$ cat src/rtl/add_arbiter_if.sv
// add_arbiter_if: request and response channels of the shared-adder arbiter
interface add_arbiter_if #(parameter int WIDTH = 16);
  logic             req0_valid;
  logic             req0_ready;
  logic [WIDTH-1:0] req0_a;
  logic [WIDTH-1:0] req0_b;
  logic             req0_sub;
  logic             req1_valid;
  logic             req1_ready;
  logic [WIDTH-1:0] req1_a;
  logic [WIDTH-1:0] req1_b;
  logic             req1_sub;
  logic             rsp_valid;
  logic             rsp_ready;
  logic             rsp_id;
  logic [WIDTH-1:0] rsp_sum;
  logic             rsp_n;
  logic             rsp_z;
  logic             rsp_v;
  modport slave (
    input  req0_valid, req0_a, req0_b, req0_sub,
    input  req1_valid, req1_a, req1_b, req1_sub,
    input  rsp_ready,
    output req0_ready, req1_ready,
    output rsp_valid, rsp_id, rsp_sum, rsp_n, rsp_z, rsp_v
  );
  modport master (
    output req0_valid, req0_a, req0_b, req0_sub,
    output req1_valid, req1_a, req1_b, req1_sub,
    output rsp_ready,
    input  req0_ready, req1_ready,
    input  rsp_valid, rsp_id, rsp_sum, rsp_n, rsp_z, rsp_v
  );
endinterface

$ cat src/rtl/add_arbiter.sv
// add_arbiter: round-robin sharing of one CLA adder between two requesters
module add_arbiter #(parameter int WIDTH = 16) (
  input logic         clk,
  input logic         rst,
  add_arbiter_if.slave bus
);
  localparam int NG = WIDTH / 4;
  localparam int M = WIDTH - 1;
  typedef enum logic {EMPTY, FULL} state_t;
  state_t           r_state, w_state_nxt;
  logic             r_last, r_id, r_n, r_z, r_v;
  logic [WIDTH-1:0] r_sum;
  logic             w_can, w_gnt, w_acc, w_sub;
  logic [WIDTH-1:0] w_a, w_bsel, w_p, w_g, w_c, w_sum;
  logic [NG-1:0]    w_gc;
  // Grant never depends on operands, so ready stays off the adder path.
  assign w_can = (r_state == EMPTY) | bus.rsp_ready;
  assign w_gnt = (bus.req0_valid & bus.req1_valid) ? ~r_last : bus.req1_valid;
  assign bus.req0_ready = w_can & ~w_gnt;
  assign bus.req1_ready = w_can & w_gnt;
  assign w_acc = w_can & (w_gnt ? bus.req1_valid : bus.req0_valid);
  assign w_a = w_gnt ? bus.req1_a : bus.req0_a;
  assign w_sub = w_gnt ? bus.req1_sub : bus.req0_sub;
  assign w_bsel = (w_gnt ? bus.req1_b : bus.req0_b) ^ {WIDTH{w_sub}};
  assign w_p = w_a ^ w_bsel;
  assign w_g = w_a & w_bsel;
  assign w_gc[0] = w_sub;
  for (genvar k = 0; k < NG; k++) begin : g_cla
    logic [3:0] w_gp, w_gg;
    logic       w_ci;
    assign w_gp = w_p[4*k +: 4];
    assign w_gg = w_g[4*k +: 4];
    assign w_ci = w_gc[k];
    assign w_c[4*k]   = w_ci;
    assign w_c[4*k+1] = w_gg[0] | (w_gp[0] & w_ci);
    assign w_c[4*k+2] = w_gg[1] | (w_gp[1] & w_gg[0]) | (&w_gp[1:0] & w_ci);
    assign w_c[4*k+3] = w_gg[2] | (w_gp[2] & w_gg[1]) | (&w_gp[2:1] & w_gg[0]) | (&w_gp[2:0] & w_ci);
    if (k < NG - 1) begin : g_next
      assign w_gc[k+1] = w_gg[3] | (w_gp[3] & w_gg[2]) | (&w_gp[3:2] & w_gg[1])
                       | (&w_gp[3:1] & w_gg[0]) | (&w_gp & w_ci);
    end
  end
  assign w_sum = w_p ^ w_c;
  // State register: FULL whenever the result register holds an unconsumed result.
  always_ff @(posedge clk or posedge rst) begin
    if (rst) r_state <= EMPTY;
    else     r_state <= w_state_nxt;
  end
  // Next state: a new accept refills, otherwise a consumed result empties.
  always_comb begin
    w_state_nxt = w_acc ? FULL : (w_can ? EMPTY : r_state);
  end
  // Result capture with flags; last points at the most recent winner.
  always_ff @(posedge clk or posedge rst) begin
    if (rst) begin
      r_last <= 1'b1;
      r_id   <= 1'b0;
      r_sum  <= '0;
      r_n    <= 1'b0;
      r_z    <= 1'b0;
      r_v    <= 1'b0;
    end else if (w_acc) begin
      r_last <= w_gnt;
      r_id   <= w_gnt;
      r_sum  <= w_sum;
      r_n    <= w_sum[M];
      r_z    <= (w_sum == '0);
      r_v    <= (w_a[M] == w_bsel[M]) & (w_sum[M] != w_a[M]);
    end
  end
  assign bus.rsp_valid = (r_state == FULL);
  assign bus.rsp_id    = r_id;
  assign bus.rsp_sum   = r_sum;
  assign bus.rsp_n     = r_n;
  assign bus.rsp_z     = r_z;
  assign bus.rsp_v     = r_v;
endmodule

$ cat src/flat_wrapper.sv
// flat-port wrapper written by rule: the top's interface ports become plain ports
module add_arbiter_flat 
#(parameter int WIDTH = 16)
  (clk, rst, bus_req0_valid, bus_req0_a, bus_req0_b, bus_req0_sub, bus_req1_valid, bus_req1_a, bus_req1_b, bus_req1_sub, bus_rsp_ready, bus_req0_ready, bus_req1_ready, bus_rsp_valid, bus_rsp_id, bus_rsp_sum, bus_rsp_n, bus_rsp_z, bus_rsp_v);
  add_arbiter_if #(.WIDTH(WIDTH)) bus_i ();
  input logic clk;
  input logic rst;
  input wire logic [$bits(bus_i.req0_valid)-1:0] bus_req0_valid;
  input wire logic [$bits(bus_i.req0_a)-1:0] bus_req0_a;
  input wire logic [$bits(bus_i.req0_b)-1:0] bus_req0_b;
  input wire logic [$bits(bus_i.req0_sub)-1:0] bus_req0_sub;
  input wire logic [$bits(bus_i.req1_valid)-1:0] bus_req1_valid;
  input wire logic [$bits(bus_i.req1_a)-1:0] bus_req1_a;
  input wire logic [$bits(bus_i.req1_b)-1:0] bus_req1_b;
  input wire logic [$bits(bus_i.req1_sub)-1:0] bus_req1_sub;
  input wire logic [$bits(bus_i.rsp_ready)-1:0] bus_rsp_ready;
  output wire logic [$bits(bus_i.req0_ready)-1:0] bus_req0_ready;
  output wire logic [$bits(bus_i.req1_ready)-1:0] bus_req1_ready;
  output wire logic [$bits(bus_i.rsp_valid)-1:0] bus_rsp_valid;
  output wire logic [$bits(bus_i.rsp_id)-1:0] bus_rsp_id;
  output wire logic [$bits(bus_i.rsp_sum)-1:0] bus_rsp_sum;
  output wire logic [$bits(bus_i.rsp_n)-1:0] bus_rsp_n;
  output wire logic [$bits(bus_i.rsp_z)-1:0] bus_rsp_z;
  output wire logic [$bits(bus_i.rsp_v)-1:0] bus_rsp_v;
  assign bus_i.req0_valid = bus_req0_valid;
  assign bus_i.req0_a = bus_req0_a;
  assign bus_i.req0_b = bus_req0_b;
  assign bus_i.req0_sub = bus_req0_sub;
  assign bus_i.req1_valid = bus_req1_valid;
  assign bus_i.req1_a = bus_req1_a;
  assign bus_i.req1_b = bus_req1_b;
  assign bus_i.req1_sub = bus_req1_sub;
  assign bus_i.rsp_ready = bus_rsp_ready;
  assign bus_req0_ready = bus_i.req0_ready;
  assign bus_req1_ready = bus_i.req1_ready;
  assign bus_rsp_valid = bus_i.rsp_valid;
  assign bus_rsp_id = bus_i.rsp_id;
  assign bus_rsp_sum = bus_i.rsp_sum;
  assign bus_rsp_n = bus_i.rsp_n;
  assign bus_rsp_z = bus_i.rsp_z;
  assign bus_rsp_v = bus_i.rsp_v;
  add_arbiter #(.WIDTH(WIDTH)) u_core (.clk(clk), .rst(rst), .bus(bus_i));
endmodule
$ cat config.mk
export PLATFORM = ihp-sg13g2
export DESIGN_NAME = add_arbiter_flat
export DESIGN_NICKNAME = d
export VERILOG_FILES = /design/src/rtl/add_arbiter_if.sv /design/src/rtl/add_arbiter.sv /design/src/flat_wrapper.sv
export SDC_FILE = /design/constraint.sdc
export NUM_CORES = 1
export LEC_CHECK = 0
export BUFFER_PORTS_ARGS = -buffer_cell sg13g2_buf_4
export CAP_MARGIN = 10
export CORE_UTILIZATION = 55
export CTS_BUF_LIST = sg13g2_buf_8 sg13g2_buf_16
export DETAILED_ROUTE_END_ITERATION = 8
export PLACE_DENSITY = 0.83
export SLEW_MARGIN = 40
export SYNTH_ARGS = -nofsm -noshare
export SYNTH_HDL_FRONTEND = slang
export SYNTH_SLANG_ARGS = --single-unit
$ cat constraint.sdc
create_clock -name clk -period 2.2 [get_ports clk]
set_input_delay 0.11 -clock clk [delete_from_list [all_inputs] [get_ports clk]]
set_output_delay 0.11 -clock clk [all_outputs]
set_load 0.02 [all_outputs]
$ cat ihp-sg13g2_excerpts/config.mk
# Some lines of ihp-sg13g2/config.mk
# The design's config.mk overrides what is set with ?=.
export DONT_USE_CELLS += \
sg13g2_lgcp_1 \
sg13g2_sighold \
sg13g2_slgcp_1 \
sg13g2_dfrbp_2
export IO_PLACER_V ?= Metal2
export IO_PLACER_H ?= Metal3
export MIN_ROUTING_LAYER    ?= Metal2
export MAX_ROUTING_LAYER    ?= Metal5
$ cat ihp-sg13g2_excerpts/tech.lef
# Some lines of ihp-sg13g2/lef/sg13g2_tech.lef
LAYER Metal1
  TYPE ROUTING ;
  DIRECTION HORIZONTAL ;
  PITCH 0.42 ;
  WIDTH 0.16 ;
END Metal1
LAYER Metal2
  TYPE ROUTING ;
  DIRECTION VERTICAL ;
  PITCH 0.48 ;
  WIDTH 0.20 ;
END Metal2
LAYER Metal3
  TYPE ROUTING ;
  DIRECTION HORIZONTAL ;
  PITCH 0.42 ;
  WIDTH 0.20 ;
END Metal3
LAYER Metal4
  TYPE ROUTING ;
  DIRECTION VERTICAL ;
  PITCH 0.48 ;
  WIDTH 0.20 ;
END Metal4
LAYER Metal5
  TYPE ROUTING ;
  DIRECTION HORIZONTAL ;
  PITCH 0.42 ;
  WIDTH 0.20 ;
END Metal5
# Some lines of ihp-sg13g2/lef/sg13g2_stdcell.lef
SITE CoreSite
  CLASS CORE ;
  SIZE 0.48 BY 3.78 ;
END CoreSite
$ cat ihp-sg13g2_excerpts/setRC.tcl
# Some lines of ihp-sg13g2/setRC.tcl
# Resistance in kohm and capacitance in pF, per um of wire. Final timing uses extracted values instead.
set_layer_rc -layer Metal2 -resistance 2.53519E-03 -capacitance 1.69121E-04
set_layer_rc -layer Metal3 -resistance 1.54329E-03 -capacitance 1.82832E-04
set_layer_rc -layer Metal4 -resistance 6.31424E-04 -capacitance 1.66454E-04
set_layer_rc -layer Metal5 -resistance 6.84051E-04 -capacitance 8.57431E-05
set_wire_rc -signal -resistance 2.07259E-03 -capacitance 1.73072E-04
set_wire_rc -clock -resistance 2.48603E-03 -capacitance 1.44812E-04
$ cat ihp-sg13g2_excerpts/cells.lib
/* Excerpt of the cell library that the flow read, with its values unchanged. Cells: for some kinds
   of gate, the type with the most total area after synthesis of run 1. Some cells of the worst
   setup path after layout of run 1 are included. Delay tables are given for some arcs of that path.
   Further tables are examples, with their first few index points only. Everything else is left out.
   */
/* ihp-sg13g2/lib/sg13g2_stdcell_typ_1p20V_25C.lib */
library (sg13g2_stdcell_typ_1p20V_25C) {
  delay_model : table_lookup;
  capacitive_load_unit (1,pf);
  leakage_power_unit : "1pW";
  time_unit : "1ns";
  voltage_unit : "1V";
  nom_temperature : 25;
  nom_voltage : 1.2;
  operating_conditions (sg13g2_stdcell_typ_1p20V_25C) {
    process : 1;
    temperature : 25;
    voltage : 1.2;
  }
  lu_table_template (TIMING_DELAY_7x7ds1) {
    variable_1 : input_net_transition;
    variable_2 : total_output_net_capacitance;
  }
  power_lut_template (passive_POWER_7x1ds1) {
    variable_1 : input_transition_time;
  }
  cell (sg13g2_buf_1) {
    area : 7.2576;
    pin (X) {
      direction : "output";
      function : "A";
      timing () {
        related_pin : "A";
        timing_sense : positive_unate;
        timing_type : combinational;
        cell_rise (TIMING_DELAY_7x7ds1) {
          index_1 ("0.0186, 0.0966, 0.174, 0.3294, 0.6408, 1.263, 2.5074");
          index_2 ("0.001, 0.0234, 0.039, 0.0648, 0.108, 0.18, 0.3");
          values ( \
            "0.0497009, 0.115315, 0.158891, 0.230819, 0.350969, 0.551218, 0.884669", \
            "0.0829743, 0.149228, 0.192875, 0.26469, 0.385024, 0.585176, 0.91895", \
            "0.103788, 0.170779, 0.214343, 0.286279, 0.406452, 0.606907, 0.940268", \
            "0.132908, 0.202704, 0.246186, 0.317797, 0.437829, 0.63809, 0.971759", \
            "0.172056, 0.249008, 0.292117, 0.363637, 0.483223, 0.683356, 1.01661", \
            "0.224761, 0.315172, 0.358203, 0.429152, 0.5489, 0.747993, 1.08054", \
            "0.295565, 0.406667, 0.45348, 0.525325, 0.64542, 0.845755, 1.1786" \
          );
        }
      }
    }
    pin (A) {
      direction : "input";
      capacitance : 0.00226339;
    }
  }
  cell (sg13g2_dfrbpq_1) {
    area : 48.9888;
    cell_leakage_power : 510.516;
    pin (Q) {
      direction : "output";
      function : "IQ";
      timing () {
        related_pin : "CLK";
        timing_sense : non_unate;
        timing_type : rising_edge;
        cell_rise (TIMING_DELAY_7x7ds1) {
          index_1 ("0.0186, 0.0966, 0.174, 0.3294, 0.6408, 1.263, 2.5074");
          index_2 ("0.001, 0.0234, 0.039, 0.0648, 0.108, 0.18, 0.3");
          values ( \
            "0.156312, 0.221556, 0.264872, 0.336742, 0.456284, 0.655461, 0.98727", \
            "0.193883, 0.259702, 0.303134, 0.374646, 0.494267, 0.693571, 1.02603", \
            "0.219552, 0.28525, 0.328671, 0.400172, 0.519756, 0.718981, 1.05283", \
            "0.258003, 0.323679, 0.367198, 0.438686, 0.558207, 0.75734, 1.0894", \
            "0.313349, 0.378983, 0.422406, 0.494019, 0.613563, 0.812697, 1.14462", \
            "0.389671, 0.455303, 0.498808, 0.570266, 0.689911, 0.889149, 1.22102", \
            "0.492522, 0.55849, 0.601935, 0.673454, 0.793027, 0.992345, 1.32417" \
          );
        }
      }
    }
    pin (CLK) {
      direction : "input";
      capacitance : 0.00276968;
      internal_power () {
        rise_power (passive_POWER_7x1ds1) {
          index_1 ("0.0186, 0.0966");
          values ( \
            "0.0110468, 0.0106605" \
          );
        }
      }
    }
    pin (D) {
      direction : "input";
      capacitance : 0.00141962;
    }
    pin (RESET_B) {
      direction : "input";
      capacitance : 0.00508666;
    }
    ff (IQ,IQN) {
      clear : "RESET_B'";
      clocked_on : "CLK";
      next_state : "D";
    }
  }
  cell (sg13g2_mux2_1) {
    area : 18.144;
    cell_leakage_power : 246.339;
    pin (X) {
      direction : "output";
      function : "(!S*A0)+(S*A1)";
    }
    pin (A0) {
      direction : "input";
      capacitance : 0.00278055;
    }
    pin (A1) {
      direction : "input";
      capacitance : 0.00288461;
    }
    pin (S) {
      direction : "input";
      capacitance : 0.00505031;
    }
  }
  cell (sg13g2_o21ai_1) {
    area : 9.072;
    cell_leakage_power : 126.64;
    pin (Y) {
      direction : "output";
      function : "!((A1+A2)*B1)";
    }
    pin (A1) {
      direction : "input";
      capacitance : 0.00337155;
    }
    pin (A2) {
      direction : "input";
      capacitance : 0.0033406;
    }
    pin (B1) {
      direction : "input";
      capacitance : 0.00320963;
    }
  }
  cell (sg13g2_xnor2_1) {
    area : 14.5152;
    cell_leakage_power : 194.767;
    pin (Y) {
      direction : "output";
      function : "!(A^B)";
    }
    pin (A) {
      direction : "input";
      capacitance : 0.00562179;
    }
    pin (B) {
      direction : "input";
      capacitance : 0.00508831;
    }
  }
}
# --- Use of the excerpt's cells after synthesis of run 1 ---
synth_cells_by_type:
  columns: ["cell_type", "count", "area_um2"]
  rows:
  - ["dfrbpq_1", 21, 1028.8]
  - ["xnor2_1", 47, 682.2]
  - ["mux2_1", 21, 381.0]
  - ["o21ai_1", 32, 290.3]
  - ["buf_1", 7, 50.8]
  - ["types not in the excerpt (32)", 238, 2612.3]
  - ["all cells", 366, 5045.4]

# --- Worst setup path after layout of run 1, arc by arc ---
# Loads are pin plus wire capacitance. Wire resistance can move a delay away from a plain table lookup.
layout_path_start:
  path_type: "register -> register"
  launch_clock_arrival_ns: 0.1419
layout_path_arcs:
  columns: ["cell_type", "arc", "edge_in_out", "wire_delay_in_ns", "in_slew_ns", "fanout", "load_pF", "cell_delay_ns", "t_out_ns"]
  rows:
  - ["dfrbpq_1", "CLK -> Q", "rise -> rise", 0.0000, 0.0290, 3, 0.0147, 0.2011, 0.3430]
  - ["nor2b_2", "A -> Y", "rise -> fall", 0.0001, 0.0680, 5, 0.0234, 0.0680, 0.4111]
  - ["nor2_2", "B -> Y", "fall -> rise", 0.0002, 0.0527, 8, 0.0346, 0.1471, 0.5583]
  - ["buf_2", "A -> X", "rise -> rise", 0.0003, 0.1570, 7, 0.0336, 0.1638, 0.7224]
  - ["buf_2", "A -> X", "rise -> rise", 0.0002, 0.0801, 8, 0.0342, 0.1369, 0.8596]
  - ["buf_1", "A -> X", "rise -> rise", 0.0004, 0.0795, 4, 0.0252, 0.1466, 1.0065]
  - ["mux2_1", "S -> X", "rise -> fall", 0.0000, 0.1087, 2, 0.0150, 0.2164, 1.2229]
  - ["xnor2_1", "B -> Y", "fall -> rise", 0.0003, 0.0694, 2, 0.0100, 0.1209, 1.3441]
  - ["xnor2_1", "A -> Y", "rise -> rise", 0.0001, 0.1192, 4, 0.0166, 0.1841, 1.5284]
  - ["mux2_1", "S -> X", "rise -> fall", 0.0002, 0.1655, 1, 0.0035, 0.1981, 1.7267]
  - ["nor2b_1", "A -> Y", "fall -> rise", 0.0000, 0.0366, 2, 0.0087, 0.0872, 1.8139]
  - ["nand3_1", "C -> Y", "rise -> fall", 0.0001, 0.0893, 1, 0.0044, 0.1018, 1.9157]
  - ["o21ai_1", "A1 -> Y", "fall -> rise", 0.0000, 0.0769, 1, 0.0018, 0.0942, 2.0099]
layout_path_end:
  arrival_time_ns: 2.0099
  required_ns: 2.2147
  path_slack_ns: 0.2047

==> results of run 1 <==
## path summary, 6_finish.rpt
kind                                   startpoint                     end  slack [ns]  cells past startpoint
setup reg to reg                    u_core.r_last        u_core.bus.rsp_z        0.20                     12
setup / recovery                    u_core.r_last        u_core.bus.rsp_z        0.20                     12
hold / removal                     bus_req0_valid    u_core.bus.rsp_valid        0.19                      2
min in group asynchronous                     rst       u_core.bus.rsp_id        0.36                      2
max in group asynchronous                     rst  u_core.bus.rsp_sum[14]        1.56                      3
hold reg to reg            u_core.bus.rsp_sum[14]  u_core.bus.rsp_sum[14]        0.28                      2
## registers in the layout, summed over array words and instances, names as in the netlist
register / cells
u_core.bus.rsp_sum: 16
u_core.bus.rsp_v: 1
u_core.bus.rsp_id: 1
u_core.bus.rsp_z: 1
u_core.r_last: 1
u_core.bus.rsp_valid: 1
## cell type report
class | count | area share [%]
Multi-Input combinational cell | 311 | 56.7
Sequential cell | 21 | 16.0
Clock inverter | 3 | 0.254
Clock buffer | 5 | 1.84
Timing Repair Buffer | 119 | 24.1
Inverter | 12 | 1.04
## through the flow
step | instance area, um2 | total power [mW]
5_1_grt | 6430 | 2.00
2_1_floorplan | 5050 | 1.31
6_report | 6430 | 1.88
3_5_place_dp | 6270 | 1.62
3_3_place_gp | 6270 | 1.60
4_1_cts | 6400 | 1.89
## cell usage after synthesis (all sizes together)
cell type	count
dfrbpq	21
buf	22
a21o	8
nand2	27
nor4	3
and4	1
nand4	4
nor2	23
a221oi	12
or2	9
xor2	33
a21oi	13
xnor2	47
nand3	20
nand2b	10
o21ai	32
a22oi	12
and3	5
and2	8
or4	2
inv	12
nand3b	2
nor3	6
nor2b	7
mux2	27
## power breakdown
group          switching [mW]  internal [mW]  total, mW
Sequential             0.0417          0.673      0.715
Combinational           0.438          0.462      0.900
Clock                  0.0988          0.171      0.270
## worst max-delay path: stages (launching register included)
cell,delay (ns)
dfrbpq_1,0.20
nor2b_2,0.07
nor2_2,0.15
buf_2,0.16
buf_2,0.14
buf_1,0.15
mux2_1,0.22
xnor2_1,0.12
xnor2_1,0.18
mux2_1,0.20
nor2b_1,0.09
nand3_1,0.10
o21ai_1,0.09
## cell usage in the layout, fill, tap and decap left out, types with 7 or more instances in the layout
master	n
a21o_1	7
a21oi_1	11
a221oi_1	12
a22oi_1	12
and2_1	8
buf_1	20
buf_4	93
dfrbpq_1	21
inv_1	14
mux2_1	21
nand2_1	26
nand2b_1	9
nand3_1	20
nor2_1	20
o21ai_1	32
xnor2_1	47
xor2_1	33
## kinds of logic (layout without fill, tap and decap cells)
group                  Yosys count  after routing
AO/OA/AOI/OAI                   77             77
XOR/XNOR                        80             80
buffers and inverters           34            139
flip-flops                      21             21
multiplexers                    27             27
AND/OR/NAND/NOR                127            127
## per-layer routing
metal	wire (um)	global-route usage (%)	share of wire (%)	up-vias
Metal5	16	0	0.14	-
Metal4	330	0	2.9	2
Metal3	5140	14.8	46	70
Metal2	5750	22.6	51	1263
Metal1	-	-	-	1498
## repair_timing
action	CTS	global route
endpoints found under the setup margin	0	1
setup buffers	0	2
resized for setup	0	2
==> reports/qor.csv, run 1 <==
stage,metric,value,unit
outcome,status,"complete, no violations",
power_and_ir_drop,worst ir drop on vdd,0.00447,V
timing,slew margin rel.,90.1,%
clocking,Root Driver,buf_8,
yosys,"flops & latches, synth",21,
yosys,sequential cell area fraction in the yosys report,20.4,%
layout,# diodes,0,
yosys,xor-xnor portion of the synthesized cell area,23.0,%
floorplanning,Die Wd,131,um
timing,Hold Worst Slack,0.193,ns
floorplanning,die height,131,um
timing,"Setup violations, final",0,
layout,area of the multi-input gates,0.00365,mm2
yosys,Synth Cell Area,0.00505,mm2
hold_path,Hold Crit Class,input port to flop,
timing,post-route minimum period,2.00,ns
global_route,GRT Residual Overflow,0,
setup_path,"Arr. time, crit path",2.01,ns
layout,Fill cells,427,
routing,final wirelength,11.2,mm
placed_design,Inst Count DP,461,
timing,RSZ-0062 raised after global routing,no,
setup_path,required time of the critical path,2.21,ns
yosys,Compound-Gate Fraction of Synth Area,16.4,%
routing,via count,2833,
floorplanning,die area,0.0171,mm2
routing,via density per instance,6.01,
clocking,H-tree lvl count,2,
yosys,Post-Synthesis Cells,366,
placed_design,Port Buf Inserts,93,
floorplanning,Initial Util,58.2,%
clocking,worst-skew pair later-pin latency,0.14,ns
yosys,simple-gate share of the synthesized area,22.8,%
yosys,Synth top area share,20.4,%
floorplanning,n_taps,0,
global_route,global-route wire length before repair,18.2,mm
global_route,vias in the first global route,2933,
timing,Tcrit/Tclk final,90.7,%
global_route,largest net degree at the start of global routing,9,
timing,final worst setup slack,0.205,ns
layout,P&R area growth vs syn,27.4,%
yosys,post-synth cell types,37,
yosys,combinational family with the most area after synthesis,XOR/XNOR gates,
placed_design,post-DP HPWL,9.79,mm
timing,transition time of the tightest slew-check pin,0.249,ns
timing,fmax,501,MHz
layout,fraction of final layout cells sized beyond drive strength 1,26.5,%
yosys,mux contribution to synthesized area,9.93,%
setup_path,Critical Path Fanout Max,8,
clocking,CTS tree,done,
layout,Non-Filler Instances,471,
yosys,Syn Nets,437,
clocking,clock slew at reported path FFs,0.03,ns
setup_path,critical path type,flop to flop,
routing,DRC errors left,0,
routing,initial DRC count,179,
placed_design,GPL Wtd Cong,0.538,
floorplanning,row count,24,
layout,fin util,74.2,%
yosys,Ys Warns,1,
layout,Nets,541,
timing,setup_tns,0,ns
yosys,Mapped Avg Cell Area,13.8,um2
clocking,CTS buffer count,5,
power_and_ir_drop,Leak,187,nW
clocking,CTS Hold Buffers Added,0,
timing,final-report max-slew violation count,0,
routing,first drt pass iteration count,4,
global_route,initial antenna violation count,0,
floorplanning,Core ar.,0.00867,mm2
timing,Layout Skew,0.00436,ns
floorplanning,Ports,94,
clocking,CTS Buffer Depth,2,
job,max-cap viol count,0,
clocking,Sink Count,21,
setup_path,Setup crit start kind,flop,
timing,pins over their fanout limit,0,
power_and_ir_drop,Power per Cell Area,293,mW/mm2
setup_path,Critical Path Sink Type,flop,
placed_design,"worst slack, placed",0.131,ns
layout,total area of sequential cells,0.00103,mm2
routing,DRT antenna net count,0,
yosys,Yosys top cell by area,dfrbpq_1,
global_route,total track usage,9.09,%
timing,final hold vios,0,
routing,wire per inst,23.9,um
yosys,ranking of synthesized cells by area,"dfrbpq_1, xnor2_1, xor2_1",
No activity file was read; power rests on OpenSTA's default activity.
==> inputs of run 2 (changes only) <==
Settings changed: CORE_UTILIZATION 55 to 46, PLACE_DENSITY 0.83 to 0.71, REMOVE_ABC_BUFFERS from default to 1.
==> reports/qor.csv, run 2 (synthesis results as in run 1) <==
stage,metric,value,unit,change
setup_path,critical path type,flop to flop,,unchanged
timing,fmax,485,MHz,was 501 MHz
global_route,GRT Residual Overflow,0,,unchanged
power_and_ir_drop,switching pwr,586,uW,was 579 uW
floorplanning,Ports,94,,unchanged
routing,initial DRC count,156,,was 179
timing,Tcrit/Tclk final,93.7,%,was 90.7%
power_and_ir_drop,Comb power frac,47.8,%,was 47.7%
setup_path,crit path from,u_core.r_last,,unchanged
floorplanning,Core ar.,0.0106,mm2,was 0.00867 mm2
setup_path,Setup crit start kind,flop,,unchanged
layout,"leading cell type in the layout, fill and taps excluded",buf_4,,unchanged
clocking,Root Driver,buf_8,,unchanged
timing,Layout Skew,0.00518,ns,was 0.00436 ns
power_and_ir_drop,Power per Cell Area,294,mW/mm2,was 293 mW/mm2
global_route,total track usage,8.04,%,was 9.09%
clocking,clock slew at reported path FFs,0.03,ns,about the same
setup_path,Worst Reg-to-Reg Cells,12,,unchanged
setup_path,R2R setup slack,0.14,ns,was 0.20 ns
setup_path,worst reg2reg startpoint,u_core.r_last,,unchanged
power_and_ir_drop,worst ir drop on vdd,0.00483,V,was 0.00447 V
floorplanning,n_taps,0,,unchanged
placed_design,"worst slack, placed",0.0926,ns,was 0.131 ns
floorplanning,Initial Util,47.5,%,was 58.2%
routing,via count,2774,,"was 2,833"
timing,final-report max-slew violation count,0,,unchanged
placed_design,Port Buf Inserts,93,,unchanged
timing,slew margin rel.,85.8,%,was 90.1%
setup_path,critical path's slowest cell,o21ai_1,,was mux2_1
clocking,CTS tree,done,,unchanged
floorplanning,row count,27,,was 24
timing,Hold Worst Slack,0.189,ns,was 0.193 ns
layout,Fill cells,602,,was 427
routing,wire per inst,23.7,um,was 23.9 um
setup_path,Critical Path Fanout Max,7,,was 8
layout,P&R area growth vs syn,27.8,%,was 27.4%
clocking,H-tree lvl count,2,,unchanged
setup_path,Most common cell on crit path,o21ai_1,,
timing,post-route minimum period,2.06,ns,was 2.00 ns
setup_path,Worst setup endpoint,u_core.bus.rsp_z,,unchanged
layout,# diodes,0,,unchanged
setup_path,Critical Path Sink Type,flop,,unchanged
timing,"Setup violations, final",0,,unchanged
power_and_ir_drop,sw frac,30.9,%,was 30.7%
job,max-cap viol count,0,,unchanged
clocking,CTS buffer count,5,,unchanged
routing,first drt pass iteration count,4,,unchanged
global_route,largest net degree at the start of global routing,9,,unchanged
timing,final worst setup slack,0.138,ns,was 0.205 ns
power_and_ir_drop,Leak,303,nW,was 187 nW
layout,total area of sequential cells,0.00103,mm2,unchanged
floorplanning,die area,0.0195,mm2,was 0.0171 mm2
outcome,status,"complete, no violations",,unchanged
global_route,vias in the first global route,2987,,"was 2,933"
timing,pins over their fanout limit,0,,unchanged
layout,Nets,544,,was 541
setup_path,CP Cell Sequence,"nand2b_2, buf_1, a21oi_1, a221oi_1, buf_2, nor4_2, o21ai_1, o21ai_1, or2_2, nand4_1, or4_1, o21ai_1",,"was nor2b_2, nor2_2, buf_2, buf_2, buf_1, mux2_1, xnor2_1, xnor2_1, mux2_1, nor2b_1, nand3_1, o21ai_1"
layout,fraction of final layout cells sized beyond drive strength 1,25.7,%,was 26.5%
layout,max FFs per register,16,,unchanged
clocking,CTS Buffer Depth,2,,unchanged
placed_design,post-DP HPWL,9.88,mm,was 9.79 mm
global_route,global-route wire length before repair,18.1,mm,was 18.2 mm
setup_path,max incr delay on CP,0.23,ns,was 0.22 ns
power_and_ir_drop,Clock power frac,14.5,%,was 14.3%
timing,transition time of the tightest slew-check pin,0.357,ns,was 0.249 ns
setup_path,required time of the critical path,2.21,ns,about the same
setup_path,"Arr. time, crit path",2.08,ns,was 2.01 ns
routing,DRC errors left,0,,unchanged
layout,"commonest non-fill, non-tap cells in the layout","buf_4, xnor2_1, xor2_1",,unchanged
placed_design,GPL Wtd Cong,0.545,,was 0.538
hold_path,Hold Crit Class,input port to flop,,unchanged
layout,area of the multi-input gates,0.00364,mm2,was 0.00365 mm2
clocking,CTS Hold Buffers Added,0,,unchanged
power_and_ir_drop,Reg power frac,37.7,%,was 37.9%
timing,final hold vios,0,,unchanged
clocking,worst-skew pair later-pin latency,0.14,ns,about the same
clocking,Sink Count,21,,unchanged
floorplanning,Die Wd,140,um,was 131 um
floorplanning,die height,140,um,was 131 um
power_and_ir_drop,Pint,1.31,mW,about the same
setup_path,r2r endpoint,u_core.bus.rsp_z,,unchanged
routing,final wirelength,11.2,mm,about the same
global_route,initial antenna violation count,0,,unchanged
routing,DRT antenna net count,0,,unchanged
routing,via density per instance,5.85,,was 6.01
[run 2: cell count changes in the layout (fill, tap and decap cells not counted)]
cell     change
nor2_1       +1
buf_4        +2
buf_1        +4
buf_2        -3
nand2_2      -1
nand2_1      +1
nor2_2       -1
[run 2: power by group through the flow]
stage | registers (mW) | logic [mW] | clock network, mW
floorplan | 0.780 | 0.481 | 0
finish | 0.715 | 0.905 | 0.275
global placement | 0.721 | 0.887 | 0
global route | 0.728 | 0.986 | 0.295
CTS | 0.720 | 0.902 | 0.278
detailed placement | 0.723 | 0.900 | 0
[run 2: critical path, delay by kind of cell, from the launching register on]
family / cells / cell delay (ns)
AO/OA/AOI/OAI: 5 / 0.65
buffers and inverters: 2 / 0.26
flip-flops: 1 / 0.19
AND/OR/NAND/NOR: 5 / 0.83
[run 2: routing by layer]
metal,track usage [%],vias to the layer above,wire length (um)
Metal1,-,1504,-
Metal2,20.1,1241,5950
Metal3,12.9,29,5020
Metal4,0,0,252
Metal5,0,-,0
[run 2: worst min-delay path by stage]
stage / startpoint / endpoint / slack, ns / cells after the start
after floorplan: bus_req0_valid / u_core.bus.rsp_valid / 0.22 / 1
final: bus_req0_valid / u_core.bus.rsp_valid / 0.19 / 2
after CTS: bus_req0_valid / u_core.bus.rsp_valid / 0.18 / 2
after detailed placement: u_core.bus.rsp_sum[5] / u_core.bus.rsp_sum[5] / 0.28 / 2
after global placement: u_core.bus.rsp_sum[12] / u_core.bus.rsp_sum[12] / 0.28 / 2
after global routing: bus_req0_valid / u_core.bus.rsp_valid / 0.18 / 2
[run 2: stage by stage]
step | std cells | utilization (%) | total power [mW] | cell area [um2] | TNS (ns)
6_report | 474 | 60.7 | 1.90 | 6450 | 0
5_1_grt | 474 | 60.7 | 2.01 | 6450 | -0.000704
4_1_cts | 470 | 60.3 | 1.90 | 6410 | 0
3_5_place_dp | 462 | 59.0 | 1.62 | 6280 | 0
3_3_place_gp | 462 | 59.0 | 1.61 | 6280 | 0
2_1_floorplan | 344 | - | 1.26 | 4740 | 0
[run 2: area by class of cell]
class	instances	area share, %
clock buffers	5	1.83
clock inverters	3	0.253
multi-input cells	311	56.4
repair buffers	122	24.5
inverters	12	1.04
flip-flops and latches	21	15.9
[run 2: repair_timing]
| action | in CTS | in global routing |
|---|---|---|
| gates resized for setup | 0 | 2 |
| endpoints found under the setup margin | 0 | 4 |
| setup buffers | 0 | 4 |
==> inputs of run 3 (changes only) <==
Settings changed: ABC_AREA from default to 1, PLACE_DENSITY 0.71 to 0.76, SKIP_CTS_REPAIR_TIMING from default to 1.
==> reports/qor.csv, run 3 <==
stage,metric,value,unit,change
routing,wire per inst,18.6,um,was 23.7 um
routing,via density per instance,4.75,,was 5.85
floorplanning,Die Wd,123,um,was 140 um
timing,final-report max-slew violation count,0,,unchanged
setup_path,Setup crit start kind,flop,,unchanged
setup_path,r2r endpoint,u_core.bus.rsp_z,,unchanged
hold_path,hold_sp,bus_rsp_ready,,was bus_req0_valid
clocking,CTS buffer count,5,,unchanged
power_and_ir_drop,Clock power frac,13.1,%,was 14.5%
setup_path,max incr delay on CP,0.21,ns,was 0.23 ns
layout,max FFs per register,16,,unchanged
yosys,top_reg_cell synth,dfrbpq_1,,unchanged
floorplanning,n_taps,0,,unchanged
power_and_ir_drop,Comb power frac,49.3,%,was 47.8%
clocking,worst-skew pair later-pin latency,0.14,ns,about the same
power_and_ir_drop,worst ir drop on vdd,0.00347,V,was 0.00483 V
placed_design,post-DP HPWL,6.76,mm,was 9.88 mm
floorplanning,Ports,94,,unchanged
job,max-cap viol count,0,,unchanged
layout,Fill cells,362,,was 602
layout,total area of sequential cells,0.00103,mm2,about the same
global_route,total track usage,7.00,%,was 8.04%
placed_design,GPL Wtd Cong,0.519,,was 0.545
routing,initial DRC count,37,,was 156
power_and_ir_drop,switching pwr,627,uW,was 586 uW
yosys,most frequent cell after synthesis,nand2b_1,,was xnor2_1
setup_path,R2R setup slack,-0.18,ns,was 0.14 ns
power_and_ir_drop,Reg power frac,37.5,%,was 37.7%
timing,setup_tns,-0.677,ns,was 0 ns
timing,RSZ-0062 raised after global routing,yes,,
global_route,GRT Residual Overflow,0,,unchanged
setup_path,"Arr. time, crit path",2.40,ns,was 2.08 ns
outcome,status,finished with violations,,"was complete, no violations"
layout,"commonest non-fill, non-tap cells in the layout","buf_4, buf_1, nand2b_1",,"was buf_4, xnor2_1, xor2_1"
floorplanning,die height,123,um,was 140 um
routing,DRC errors left,0,,unchanged
timing,slew margin rel.,91.3,%,was 85.8%
timing,transition time of the tightest slew-check pin,0.218,ns,was 0.357 ns
routing,first drt pass iteration count,4,,unchanged
setup_path,Worst Reg-to-Reg Cells,35,,was 12
power_and_ir_drop,Power per Cell Area,379,mW/mm2,was 294 mW/mm2
floorplanning,die area,0.0152,mm2,was 0.0195 mm2
timing,Tcrit/Tclk final,108,%,was 93.7%
layout,Nets,486,,was 544
layout,# diodes,0,,unchanged
routing,via count,1974,,"was 2,774"
hold_path,WHS Path Cells,4,,was 2
setup_path,Worst path depth,35,,was 12
yosys,Synth Cell Area,0.00357,mm2,was 0.00505 mm2
hold_path,hold endpoint,u_core.bus.rsp_valid,,unchanged
yosys,sequential cell area fraction in the yosys report,28.8,%,was 20.4%
floorplanning,Initial Util,48.9,%,was 47.5%
power_and_ir_drop,Pint,1.43,mW,was 1.31 mW
setup_path,Critical Path Fanout Max,6,,was 7
timing,post-route minimum period,2.38,ns,was 2.06 ns
power_and_ir_drop,total power,2.06,mW,was 1.90 mW
setup_path,critical path's slowest cell,o21ai_1,,unchanged
floorplanning,Core ar.,0.00730,mm2,was 0.0106 mm2
clocking,CTS tree,done,,unchanged
timing,final hold vios,0,,unchanged
timing,pins over their fanout limit,0,,unchanged
hold_path,Hold Crit Class,input port to flop,,unchanged
power_and_ir_drop,sw frac,30.5,%,was 30.9%
clocking,Root Driver,buf_8,,unchanged
routing,DRT antenna net count,0,,unchanged
layout,fraction of final layout cells sized beyond drive strength 1,32.7,%,was 25.7%
timing,"Setup violations, final",5,,was 0
setup_path,Critical Path Sink Type,flop,,unchanged
clocking,clock slew at reported path FFs,0.03,ns,about the same
setup_path,worst path bufs/invs,1,,was 2
global_route,initial antenna violation count,0,,unchanged
timing,fmax,420,MHz,was 485 MHz
placed_design,Port Buf Inserts,93,,unchanged
yosys,"flops & latches, synth",21,,unchanged
setup_path,required time of the critical path,2.22,ns,was 2.21 ns
routing,final wirelength,7.76,mm,was 11.2 mm
yosys,post-synth cell types,22,,was 37
global_route,vias in the first global route,2061,,"was 2,987"
layout,area of the multi-input gates,0.00234,mm2,was 0.00364 mm2
setup_path,"delay-heaviest family, CP",simple AND/OR/NAND/NOR gates,,unchanged
timing,Layout Skew,0.00316,ns,was 0.00518 ns
floorplanning,row count,22,,was 27
setup_path,critical path type,flop to flop,,unchanged
global_route,largest net degree at the start of global routing,9,,unchanged
timing,final worst setup slack,-0.181,ns,was 0.138 ns
yosys,Post-synth top cells,"nand2b_1, o21ai_1, xnor2_1, nand2_1, nand2_2",,"was xnor2_1, xor2_1, o21ai_1, nand2_1"
yosys,Post-Synthesis Cells,267,,was 366
setup_path,worst reg2reg startpoint,u_core.r_last,,unchanged
clocking,CTS Buffer Depth,2,,unchanged
yosys,Mapped Avg Cell Area,13.4,um2,was 13.8 um2
clocking,H-tree lvl count,2,,unchanged
clocking,Sink Count,21,,unchanged
power_and_ir_drop,Leak,163,nW,was 303 nW
global_route,global-route wire length before repair,12.4,mm,was 18.1 mm
yosys,Ys Warns,1,,unchanged
layout,P&R area growth vs syn,52.0,%,was 27.8%
setup_path,Most common cell on crit path,nand2_2,,was o21ai_1
yosys,ranking of synthesized cells by area,"dfrbpq_1, nand2b_1, xnor2_1",,"was dfrbpq_1, xnor2_1, xor2_1"
layout,"leading cell type in the layout, fill and taps excluded",buf_4,,unchanged
yosys,Yosys top cell by area,dfrbpq_1,,unchanged
outcome,failing checks,setup timing,,
yosys,Synth top area share,28.8,%,was 20.4%
-- run 3: worst max-delay path by stage --
stage	from	end	slack (ns)
6_report	u_core.r_last	u_core.bus.rsp_z	-0.18
4_1_cts	u_core.r_last	u_core.bus.rsp_z	-0.20
2_1_floorplan	u_core.r_last	u_core.bus.rsp_z	-0.69
5_1_grt	u_core.r_last	u_core.bus.rsp_z	-0.41
3_3_place_gp	u_core.r_last	u_core.bus.rsp_z	-0.12
3_5_place_dp	u_core.r_last	u_core.bus.rsp_z	-0.18
-- run 3: cell type report --
cell class | count | share of cell area (%)
Multi-Input combinational cell | 222 | 43.1
Timing Repair Buffer | 153 | 34.1
Sequential cell | 21 | 19.0
Clock buffer | 5 | 2.17
Inverter | 12 | 1.30
Clock inverter | 3 | 0.301
-- run 3: cells by family (layout without fill, tap and decap cells) --
family,count (synthesis),in the layout,synth area share [%]
and+or+nand+nor,127,127,31.9
AOI/OAI and AO/OA,43,43,11.2
xor gates and xnor gates,42,42,17.1
buffers and inverters,24,173,6.04
DFF,21,21,28.8
muxes,10,10,5.08
-- run 3: stage by stage --
| stage | cells | utilization [%] | area [um2] | hold slack [ns] | setup slack, ns |
|---|---|---|---|---|---|
| floorplan | 255 | - | 3430 | 0.265 | -0.693 |
| global placement | 404 | 71.9 | 5250 | 0.283 | -0.125 |
| detailed placement | 404 | 71.9 | 5250 | 0.294 | -0.178 |
| CTS | 412 | 73.8 | 5390 | 0.207 | -0.196 |
| global route | 416 | 74.4 | 5430 | 0.243 | -0.411 |
| finish | 416 | 74.4 | 5430 | 0.210 | -0.181 |
-- run 3: power groups by stage --
stage                     Sequential, mW  Clock [mW]  Combinational [mW]
after detailed placement           0.777           0                1.01
after floorplan                    0.850           0               0.480
after global routing               0.788       0.288                1.12
after global placement             0.775           0               0.992
final                              0.773       0.271                1.02
after CTS                          0.776       0.276                1.01
-- run 3: routing by layer --
layer   up-vias  routed length, um  track usage, %
Metal3       16               3170            10.8
Metal4        0                 76               0
Metal5        -                  0               0
Metal2      790               4510            18.2
Metal1     1168                  -               -
-- run 3: worst min-delay path, delay by kind of cell --
kind | cells | cell delay, ns
buf+inv | 2 | 0.11
simple gates | 2 | 0.09
